$ cat src/rtl/tt_um_unload.sv
// Readback transmitter for the packed ternary weight array.
// On start it snapshots the weights and streams each row as an MSB beat and then an LSB beat.
module tt_um_unload #(
    parameter int MAX_IN_LEN  = 16,
    parameter int MAX_OUT_LEN = 8
) (
    input  logic                                 clk,
    input  logic                                 rst,
    input  logic                                 ui_start,
    input  logic [6:0]                           ui_param,
    input  logic [2*MAX_IN_LEN*MAX_OUT_LEN-1:0]  ui_weights,
    input  logic                                 ui_ready,
    output logic [MAX_IN_LEN-1:0]                uo_data,
    output logic                                 uo_valid,
    output logic                                 uo_last,
    output logic                                 uo_busy,
    output logic                                 uo_done
);

    localparam int W_W   = 2 * MAX_IN_LEN * MAX_OUT_LEN;
    localparam int ROW_W = $clog2(MAX_OUT_LEN);

    // Handshake: a beat transfers on a rising edge where uo_valid && ui_ready.
    // uo_data and uo_last hold until that edge; a beat is never dropped or reordered.

    typedef enum logic [1:0] {
        S_IDLE,
        S_MSB,
        S_LSB
    } state_t;

    state_t                  state_q, state_d;
    logic [ROW_W-1:0]        row_q, row_d;
    logic [ROW_W-1:0]        last_row_q, last_row_d;
    logic [3:0]              last_col_q, last_col_d;
    logic [W_W-1:0]          snap_q, snap_d;
    logic [MAX_IN_LEN-1:0]   data_q, data_d;
    logic                    valid_q, valid_d;
    logic                    last_q, last_d;
    logic                    busy_q, busy_d;
    logic                    done_q, done_d;
    logic                    xfer;

    // One plane (MSB or LSB) of a row; columns beyond last_col read as zero.
    function automatic logic [MAX_IN_LEN-1:0] beat_of(
        input logic [W_W-1:0]   w,
        input logic [ROW_W-1:0] r,
        input logic [3:0]       lc,
        input logic             msb
    );
        logic [MAX_IN_LEN-1:0] b;
        int                    idx;
        b = '0;
        for (int c = 0; c < MAX_IN_LEN; c++) begin
            idx = c * MAX_OUT_LEN + int'(r);
            if (c <= int'(lc)) begin
                b[c] = msb ? w[2*idx+1] : w[2*idx];
            end
        end
        return b;
    endfunction

    assign xfer = valid_q & ui_ready;

    always_comb begin
        state_d    = state_q;
        row_d      = row_q;
        last_row_d = last_row_q;
        last_col_d = last_col_q;
        snap_d     = snap_q;
        data_d     = data_q;
        valid_d    = valid_q;
        last_d     = last_q;
        done_d     = 1'b0;

        case (state_q)
            S_IDLE: begin
                valid_d = 1'b0;
                last_d  = 1'b0;
                data_d  = '0;
                if (ui_start) begin
                    snap_d     = ui_weights;
                    last_row_d = ROW_W'(ui_param[2:0]);
                    last_col_d = ui_param[6:3];
                    row_d      = '0;
                    state_d    = S_MSB;
                    valid_d    = 1'b1;
                    data_d     = beat_of(ui_weights, '0, ui_param[6:3], 1'b1);
                end
            end
            S_MSB: begin
                if (xfer) begin
                    state_d = S_LSB;
                    data_d  = beat_of(snap_q, row_q, last_col_q, 1'b0);
                    last_d  = (row_q == last_row_q);
                end
            end
            S_LSB: begin
                if (xfer) begin
                    if (row_q == last_row_q) begin
                        state_d = S_IDLE;
                        valid_d = 1'b0;
                        last_d  = 1'b0;
                        data_d  = '0;
                        done_d  = 1'b1;
                    end else begin
                        row_d   = row_q + 1'b1;
                        state_d = S_MSB;
                        last_d  = 1'b0;
                        data_d  = beat_of(snap_q, row_q + 1'b1, last_col_q, 1'b1);
                    end
                end
            end
            default: begin
                state_d = S_IDLE;
                valid_d = 1'b0;
                last_d  = 1'b0;
                data_d  = '0;
            end
        endcase

        busy_d = (state_d != S_IDLE);
    end

    always_ff @(posedge clk) begin
        if (rst) begin
            state_q    <= S_IDLE;
            row_q      <= '0;
            last_row_q <= '0;
            last_col_q <= '0;
            snap_q     <= '0;
            data_q     <= '0;
            valid_q    <= 1'b0;
            last_q     <= 1'b0;
            busy_q     <= 1'b0;
            done_q     <= 1'b0;
        end else begin
            state_q    <= state_d;
            row_q      <= row_d;
            last_row_q <= last_row_d;
            last_col_q <= last_col_d;
            snap_q     <= snap_d;
            data_q     <= data_d;
            valid_q    <= valid_d;
            last_q     <= last_d;
            busy_q     <= busy_d;
            done_q     <= done_d;
        end
    end

    assign uo_data  = data_q;
    assign uo_valid = valid_q;
    assign uo_last  = last_q;
    assign uo_busy  = busy_q;
    assign uo_done  = done_q;

endmodule
$ cat config.mk
export PLATFORM = asap7
export DESIGN_NAME = tt_um_unload
export DESIGN_NICKNAME = d
export VERILOG_FILES = /design/src/rtl/tt_um_unload.sv
export SDC_FILE = /design/constraint.sdc
export NUM_CORES = 1
export LEC_CHECK = 0
export BUFFER_PORTS_ARGS = -buffer_cell BUFx4_ASAP7_75t_R
export CORE_ASPECT_RATIO = 1.5
export CORE_UTILIZATION = 30
export CORNER = BC
export CTS_CLUSTER_DIAMETER = 30
export DETAILED_ROUTE_END_ITERATION = 8
export HOLD_SLACK_MARGIN = 15.0
export PLACE_DENSITY = 0.55
export SKIP_CTS_REPAIR_TIMING = 1
export SYNTH_ARGS = -nofsm -noshare
export SYNTH_HDL_FRONTEND = slang
export SYNTH_SLANG_ARGS = --single-unit
$ cat constraint.sdc
# times in ps, capacitances in fF
create_clock -name clk -period 280 [get_ports clk]
set_clock_uncertainty 5 [all_clocks]
set_input_delay 28 -clock clk [delete_from_list [all_inputs] [get_ports clk]]
set_output_delay 28 -clock clk [all_outputs]
set_load 2 [all_outputs]
==> results_dict.tcl, run 1 <==
set metrics [dict create \
    min_period_over_period 1.00 \
    intPower_uw 3100 \
    clk_pin_slew_ps 15 \
    synth_area_um2 206 \
    ys_warn_count 1 \
    die_w_um 23.4 \
    cap_viol_max_count 0 \
    fin_cells 2428 \
    ir_drop_uv 9070 \
    final_cell_mix "BUFx2 (407), OA211x2 (352), BUFx4 (286), DFFHQNx1 (286), NAND2x1 (278)" \
    vias_per_cell 7.16 \
    worst_pin_slew_ps 194 \
    holdPathEnd "snap_q[72]" \
    p_leak_uw 0.183 \
    cts_max_path_buffers 3 \
    ys_seq_area_frac 0.407 \
    finalSetupViolations 1 \
    clock_latency_ps 68 \
    slew_headroom 0.393 \
    combPwrFrac 0.231 \
    synth_nets 1820 \
    track_usage 0.0907 \
    reg2reg_to "uo_data[4]" \
    root_buffer "BUFx8" \
    first_global_vias 14400 \
    fin_hold_ws_ps -18.7 \
    status "complete, but fails checks" \
    place_inst 1992 \
    grt_remaining_overflow 0 \
    slew_viol_final 0 \
    required_ps 331 \
    rr_worst_depth 6 \
    place_ws_ps 35.1 \
    globalplace.congestion 0.567 \
    ys_ff_latch 288 \
    routed_wl_um 6480 \
    ios 287 \
    firstDrtPassIters 4 \
    fp.dieH_um 34.1 \
    powerDensity_nw_per_um2 15200 \
    cts_sinks 288 \
    pwr-share-seq 0.439 \
    rsz0062_at_grt "false" \
    htree_num_levels 1 \
    clock.fmax_mhz 3560 \
    violations "negative hold slack, negative setup slack" \
    syn2layout_area_growth_pct 33.3 \
    hold_viol 115 \
    utilization 0.404 \
    critical_path.startpoint_type "register" \
    fp.coreArea_um2 681 \
    synth_area_per_cell_um2 0.133 \
    synth_compound_area_frac 0.287 \
    crit_type "reg -> reg" \
    cts_tree "built" \
    rrSetupSlack_ps -0.5 \
    dp_hpwl_um 4470 \
    synthAdderAreaFrac 0 \
    final_common_cell "BUFx2" \
    io_buffers 286 \
    vias 17400 \
    grt_pass1_wl_um 8940 \
    hold_start "ui_weights[72]" \
    clockPowerShare 0.329 \
    cts-buffers-inserted 17 \
    drt_iter0_drc 371 \
    end_kind "register" \
    p_sw_uw 1090 \
    drive_gt1_frac 0.610 \
    hp-class "in -> reg" \
    holdPathStages 2 \
    synthCells 1553 \
    ant_nets 0 \
    crit_path_max_fanout 59 \
    wire_per_inst_um 2.67 \
    synth_comb_area_leader "compound AO/OA/AOI/OAI gates" \
    worstReg2RegStart "row_q[1]" \
    setup_ws_ps -0.527 \
    switching_share 0.260 \
    critPathArrivalTime_ps 332 \
    grt_max_degree 72 \
    diodes 0 \
    row_count 118 \
    yosys.area_share.simple 0.220 \
    p_total_uw 4180 \
    start_util 0.303 \
    synthXorXnorAreaFrac 0.00325 \
    drc 0 \
    die-area_um2 799 \
    period_minus_slack_ps 281 \
    num-fill-cells 3462 \
    nNetsFinal 2449 \
    synth.distinct_cells 42 \
]
==> sequential cells by signal, indices dropped and copies added (netlist names) <==
register	flops
uo_done	1
last_col_q	4
uo_busy	1
snap_q	256
row_q	3
uo_valid	1
state_q	2
last_row_q	3
uo_last	1
uo_data	16
==> power groups by stage <==
stage	sequential (uW)	combinational [uW]	clock, uW
after floorplan	1870	604	0
after global placement	1890	809	0
after detailed placement	1890	812	0
after CTS	1840	815	1390
after global routing	1840	1010	1430
final	1840	968	1380
==> per-stage QoR <==
step	area, um^2	setup TNS (ps)	hold slack [ps]
detailed placement	237	0	43.5
floorplan	206	0	34.1
CTS	246	0	-24.9
finish	275	-0.527	-18.7
global placement	237	0	43.4
global route	275	0	-22.3
==> cell families (layout without fill, tap and decap cells) <==
| group | Yosys count | count (layout) |
|---|---|---|
| DFF | 288 | 288 |
| buffers and inverters | 254 | 893 |
| and+or+nand+nor | 513 | 513 |
| AOI/OAI and AO/OA | 494 | 494 |
| xor gates and xnor gates | 4 | 4 |
==> worst max-delay path, stage by stage, from the launching register on <==
cell      delay, ps
DFFHQNx3         67
BUFx6f           26
NAND2x1          33
OA211x2          24
OR3x1            14
AND3x1           20
OA31x2           20
==> worst max path at each step <==
stage / from / to / depth (start not counted)
after CTS: state_q[1] / snap_q[201] / 5
after detailed placement: state_q[1] / snap_q[201] / 5
after global placement: state_q[1] / snap_q[207] / 5
final: row_q[1] / uo_data[4] / 6
after global routing: row_q[1] / uo_data[4] / 6
after floorplan: row_q[0] / uo_data[9] / 7
==> Yosys cell counts (all sizes together) <==
cell type | count | area [um^2]
OR5 | 3 | 0.350
AO221 | 5 | 0.729
AND3 | 19 | 1.66
OAI21 | 8 | 0.933
OA222 | 4 | 0.700
OA31 | 13 | 2.84
AOI221 | 3 | 0.612
AND4 | 6 | 0.612
OR4 | 2 | 0.204
AO21 | 38 | 3.34
OA33 | 6 | 0.875
OA21 | 23 | 2.35
AO32 | 8 | 0.933
AND5 | 1 | 0.117
AOI21 | 17 | 1.98
OR3 | 56 | 4.91
NOR2 | 15 | 1.31
OR2 | 83 | 7.26
OA22 | 1 | 0.146
INV | 105 | 4.65
AO31 | 1 | 0.233
NAND2 | 279 | 24.5
AO211 | 3 | 0.700
BUF | 149 | 12.4
OAI22 | 5 | 0.729
DFFHQN | 288 | 84.0
NOR3 | 1 | 0.292
XOR2 | 4 | 0.671
OA211 | 352 | 41.1
AND2 | 48 | 4.26
AOI22 | 6 | 0.875
AO222 | 1 | 0.175
==> layout make-up <==
type	instances	area, um^2	area share
Multi-Input combinational cell	1011	105	0.383
Clock buffer	23	7.32	0.0266
Tap cell	236	6.88	0.0250
Timing Repair Buffer	759	66.1	0.240
Sequential cell	288	84.0	0.305
Inverter	105	4.68	0.0170
Clock inverter	6	0.802	0.00291
==> routing by layer <==
layer,up-vias,share of wire,GRT usage,wire [um]
M1,6711,-,-,-
M2,9586,0.39,0.204,2530
M3,899,0.50,0.188,3220
M4,173,0.070,0.0230,453
M5,4,0.040,0.0250,258
M6,2,0,0,0
M7,-,0.0017,0.00140,11
No activity file was read; power rests on OpenSTA's default activity.
==> run 2: changes to the inputs <==
- BUFFER_PORTS_ARGS: -buffer_cell BUFx4_ASAP7_75t_R -> default
- DONT_BUFFER_PORTS: default -> 1
- PLACE_DENSITY: 0.55 -> 0.51
==> run 2 against run 1 <==
Against the previous run:
- power is 8.3% lower
- first-iteration DRC count is 14% higher
- clock power is 14% lower
- the run ends with negative hold slack unresolved
- design area is 13% lower
- utilization is 5.2 points lower
- clock-buffer cell count is 4 higher
==> results_dict.tcl, run 2 (synthesis gave the netlist of run 1 again) <==
set metrics [dict create \
    status "complete, but fails checks" \
    violations "negative hold slack" \
    drive_gt1_frac 0.537 \
    fin_cells 2080 \
    fin_hold_ws_ps -30.8 \
    hold_viol 278 \
    wl_m2_um 2430 \
    ir_drop_uv 9750 \
    finalSetupViolations 0 \
    highest_layer "M5" \
    holdPathStages 1 \
    nNetsFinal 2101 \
    grt_max_degree 78 \
    end_kind "register" \
    dr_wl_m3_um 3110 \
    cp-startpoint "row_q[1]" \
    setup_tns_ps 0 \
    p_leak_uw 0.157 \
    worst_pin_slew_ps 167 \
    rr_worst_depth 6 \
    min_period_over_period 0.910 \
    fp.dieH_um 34.1 \
    root_buffer "BUFx8" \
    clock_latency_ps 67 \
    cap_viol_max_count 0 \
    m4_length_um 532 \
    p_total_uw 3840 \
    globalplace.congestion 0.569 \
    worstReg2RegStart "row_q[1]" \
    utilization 0.352 \
    crit_type "reg -> reg" \
    crit_path_max_fanout 77 \
    reg2reg_to "uo_data[2]" \
    endpoint "uo_data[2]" \
    cts-buffers-inserted 17 \
    place_inst 1704 \
    start_util 0.303 \
    dp_hpwl_um 4460 \
    diodes 0 \
    die_w_um 23.4 \
    slew_headroom 0.477 \
    critical_path.startpoint_type "register" \
    slew_viol_final 0 \
    track_usage 0.0906 \
    cts_sinks 288 \
    required_ps 331 \
    vias_per_cell 7.67 \
    drc 0 \
    critPathArrivalTime_ps 306 \
    io_buffers 0 \
    clock.fmax_mhz 3920 \
    htree_num_levels 1 \
    routed_wl_um 6410 \
    grt_remaining_overflow 0 \
    drt_iter0_drc 422 \
    clk_pin_slew_ps 14 \
    firstDrtPassIters 4 \
    rsz0062_at_grt "false" \
    wire_per_inst_um 3.08 \
    largest_register "snap_q" \
    cts_tree "built" \
    period_minus_slack_ps 255 \
    ant_nets 0 \
    final_common_cell "OA211x2" \
    final_cell_mix "OA211x2 (352), BUFx2 (351), DFFHQNx1 (286)" \
    row_count 118 \
    hp-class "in -> reg" \
    powerDensity_nw_per_um2 16000 \
    cts_max_path_buffers 3 \
    fp.coreArea_um2 681 \
    die-area_um2 799 \
    first_global_vias 13100 \
    vias 15900 \
    ios 287 \
    grt_pass1_wl_um 8730 \
    largest_register_ffs 256 \
    rrSetupSlack_ps 25 \
    syn2layout_area_growth_pct 16.2 \
]
## run 2: power by group
group | total (uW) | switching (uW) | internal (uW)
Combinational | 805 | 350 | 455
Sequential | 1840 | 101 | 1740
Clock | 1190 | 568 | 624
Total | 3840 | 1020 | 2820
## run 2: metal layers
metal / GRT usage / vias to the layer above
M1: - / 6016
M7: 0 / -
M6: 0 / 0
M4: 0.0378 / 181
M5: 0.0381 / 0
M2: 0.189 / 8893
M3: 0.179 / 855
## run 2: cell type report
class | instances | area (um^2)
fill | 3283 | 442
timing repair buffer | 411 | 32.2
clock inverter | 2 | 0.146
tap | 236 | 6.88
multi-input combinational | 1011 | 106
inverter | 105 | 4.68
clock buffer | 27 | 6.36
sequential | 288 | 84.0
## run 2: worst min-delay path by stage
stage / start / to
floorplan: ui_param[3] / last_col_q[0]
global placement: rst / state_q[0]
detailed placement: rst / state_q[0]
CTS: rst / uo_valid
global route: ui_param[3] / last_col_q[0]
finish: ui_param[3] / last_col_q[0]
## run 2: critical path: stages (launching register included)
cell	delay [ps]
DFFHQNx3	71
BUFx24	34
AND2x2	35
AOI21x1	10
AO221x1	20
OA211x2	21
OA31x2	18
## run 2: per-stage QoR
stage	instance area [um^2]	hold slack (ps)	setup WS, ps
3_3_place_gp	208	26.0	36.1
4_1_cts	214	-48.8	40.4
3_5_place_dp	208	24.5	35.3
2_1_floorplan	206	34.1	68.8
6_report	240	-30.8	25.2
5_1_grt	240	-35.7	21.3
==> run 3: changes to the inputs <==
- clock period: 280 -> 310 ps (I/O delays scaled with it)
==> run 3 against run 2 <==
Against the previous run:
- the run still ends with negative hold slack unresolved
- first-iteration DRC count is 5.0% higher
- sequential power down 9.8%
- critical path depth stayed put
==> results_dict.tcl, run 3 (synthesis gave the netlist of run 1 again) <==
set metrics [dict create \
    finalSetupViolations 0 \
    fin_hold_ws_ps -33.8 \
    critPathArrivalTime_ps 324 \
    die-area_um2 799 \
    critical_path.startpoint_type "register" \
    clock_latency_ps 69 \
    clock.fmax_mhz 3680 \
    grtUsagem4 0.0402 \
    cts_tree "built" \
    start_util 0.303 \
    end_kind "register" \
    wire_per_inst_um 3.11 \
    first_global_vias 12900 \
    rsz0062_at_grt "false" \
    p_sw_uw 984 \
    routed_wl_um 6430 \
    track_usage 0.0906 \
    nNetsFinal 2091 \
    grt_max_degree 67 \
    drt_iter0_drc 443 \
    grt_pass1_wl_um 8740 \
    worstReg2RegStart "state_q[0]" \
    drc 0 \
    powerDensity_nw_per_um2 15200 \
    fp.dieH_um 34.1 \
    final_cell_mix "OA211x2 (352), BUFx2 (347), DFFHQNx1 (286)" \
    largest_register_ffs 256 \
    drive_gt1_frac 0.535 \
    pwr-share-seq 0.455 \
    grt_remaining_overflow 0 \
    final_common_cell "OA211x2" \
    postLayoutCellArea_um2 241 \
    crit_family "buffers and inverters" \
    root_buffer "BUFx8" \
    vias_per_cell 7.63 \
    firstDrtPassIters 4 \
    cts_max_path_buffers 3 \
    vias 15800 \
    clockPowerShare 0.346 \
    die_w_um 23.4 \
    hold_viol 278 \
    ios 287 \
    cts-buffers-inserted 18 \
    dp_hpwl_um 4380 \
    cpPeakStageDelay_ps 61 \
    place_inst 1694 \
    busiest_layer "M2" \
    slowest_stage "OR3x4" \
    fp.coreArea_um2 681 \
    crit_chain "INVx2, OR3x4, BUFx3, NAND2x1, OA211x2, BUFx2" \
    fin_cells 2072 \
    slew_viol_final 0 \
    clk_pin_slew_ps 15 \
    globalplace.congestion 0.568 \
    cts_sinks 288 \
    syn2layout_area_growth_pct 16.7 \
    htree_num_levels 1 \
    use_m3 0.175 \
    violations "negative hold slack" \
    intPower_uw 2670 \
    largest_register "snap_q" \
    p_leak_uw 0.157 \
    setup_tns_ps 0 \
    min_period_over_period 0.876 \
    gr-usage-m2 0.189 \
    worst_pin_slew_ps 123 \
    io_buffers 0 \
    required_ps 362 \
    row_count 118 \
    cp_num_buf_inv 3 \
    cap_viol_max_count 0 \
    p_total_uw 3650 \
    period_minus_slack_ps 272 \
    diodes 0 \
    ir_drop_uv 8480 \
    cp-startpoint "state_q[0]" \
    slew_headroom 0.616 \
    status "complete, but fails checks" \
    switching_share 0.270 \
    hp-class "in -> reg" \
    crit_path_max_fanout 40 \
    placed_cell_area_um2 207 \
    crit_type "reg -> reg" \
    hold_start "ui_weights[188]" \
    ant_nets 0 \
    combPwrFrac 0.198 \
]
## run 3: cell type report
class | instances | area [um^2]
Multi-Input combinational cell | 1011 | 105
Clock buffer | 26 | 7.30
Sequential cell | 288 | 84.0
Clock inverter | 6 | 1.20
Inverter | 105 | 4.68
Timing Repair Buffer | 400 | 31.3
Fill cell | 3323 | 441
Tap cell | 236 | 6.88
## run 3: layer usage
metal,wire length (um),vias to the layer above
M7,0,-
M6,0,0
M4,570,205
M5,369,4
M1,-,5997
M2,2430,8753
M3,3060,857
## run 3: worst register-to-register path, stage delays in order (launching register included)
cell and delay [ps]:
DFFHQNx1 58, INVx2 21, OR3x4 62, BUFx3 69, NAND2x1 13, OA211x2 20, BUFx2 13
## run 3: final timing paths
check                      to  slack [ps]  cells past startpoint
hold / removal    snap_q[188]         -34                      1
setup / recovery   snap_q[38]          38                      6
hold reg to reg    snap_q[33]          46                      2
setup reg to reg   snap_q[38]          38                      6
## run 3: per-stage QoR
stage          worst slack [ps]   util  hold slack (ps)
2_1_floorplan              98.8      -             37.1
3_3_place_gp               50.6  0.304             26.8
3_5_place_dp               49.3  0.304             27.3
4_1_cts                    49.9  0.316            -48.0
5_1_grt                    33.4  0.353            -37.2
6_report                   38.5  0.353            -33.8
## run 3: power groups by stage
stage	registers [uW]	logic, uW	clock network (uW)
4_1_cts	1660	590	1280
2_1_floorplan	1690	546	0
5_1_grt	1670	759	1320
3_3_place_gp	1710	585	0
3_5_place_dp	1710	587	0
6_report	1660	724	1260
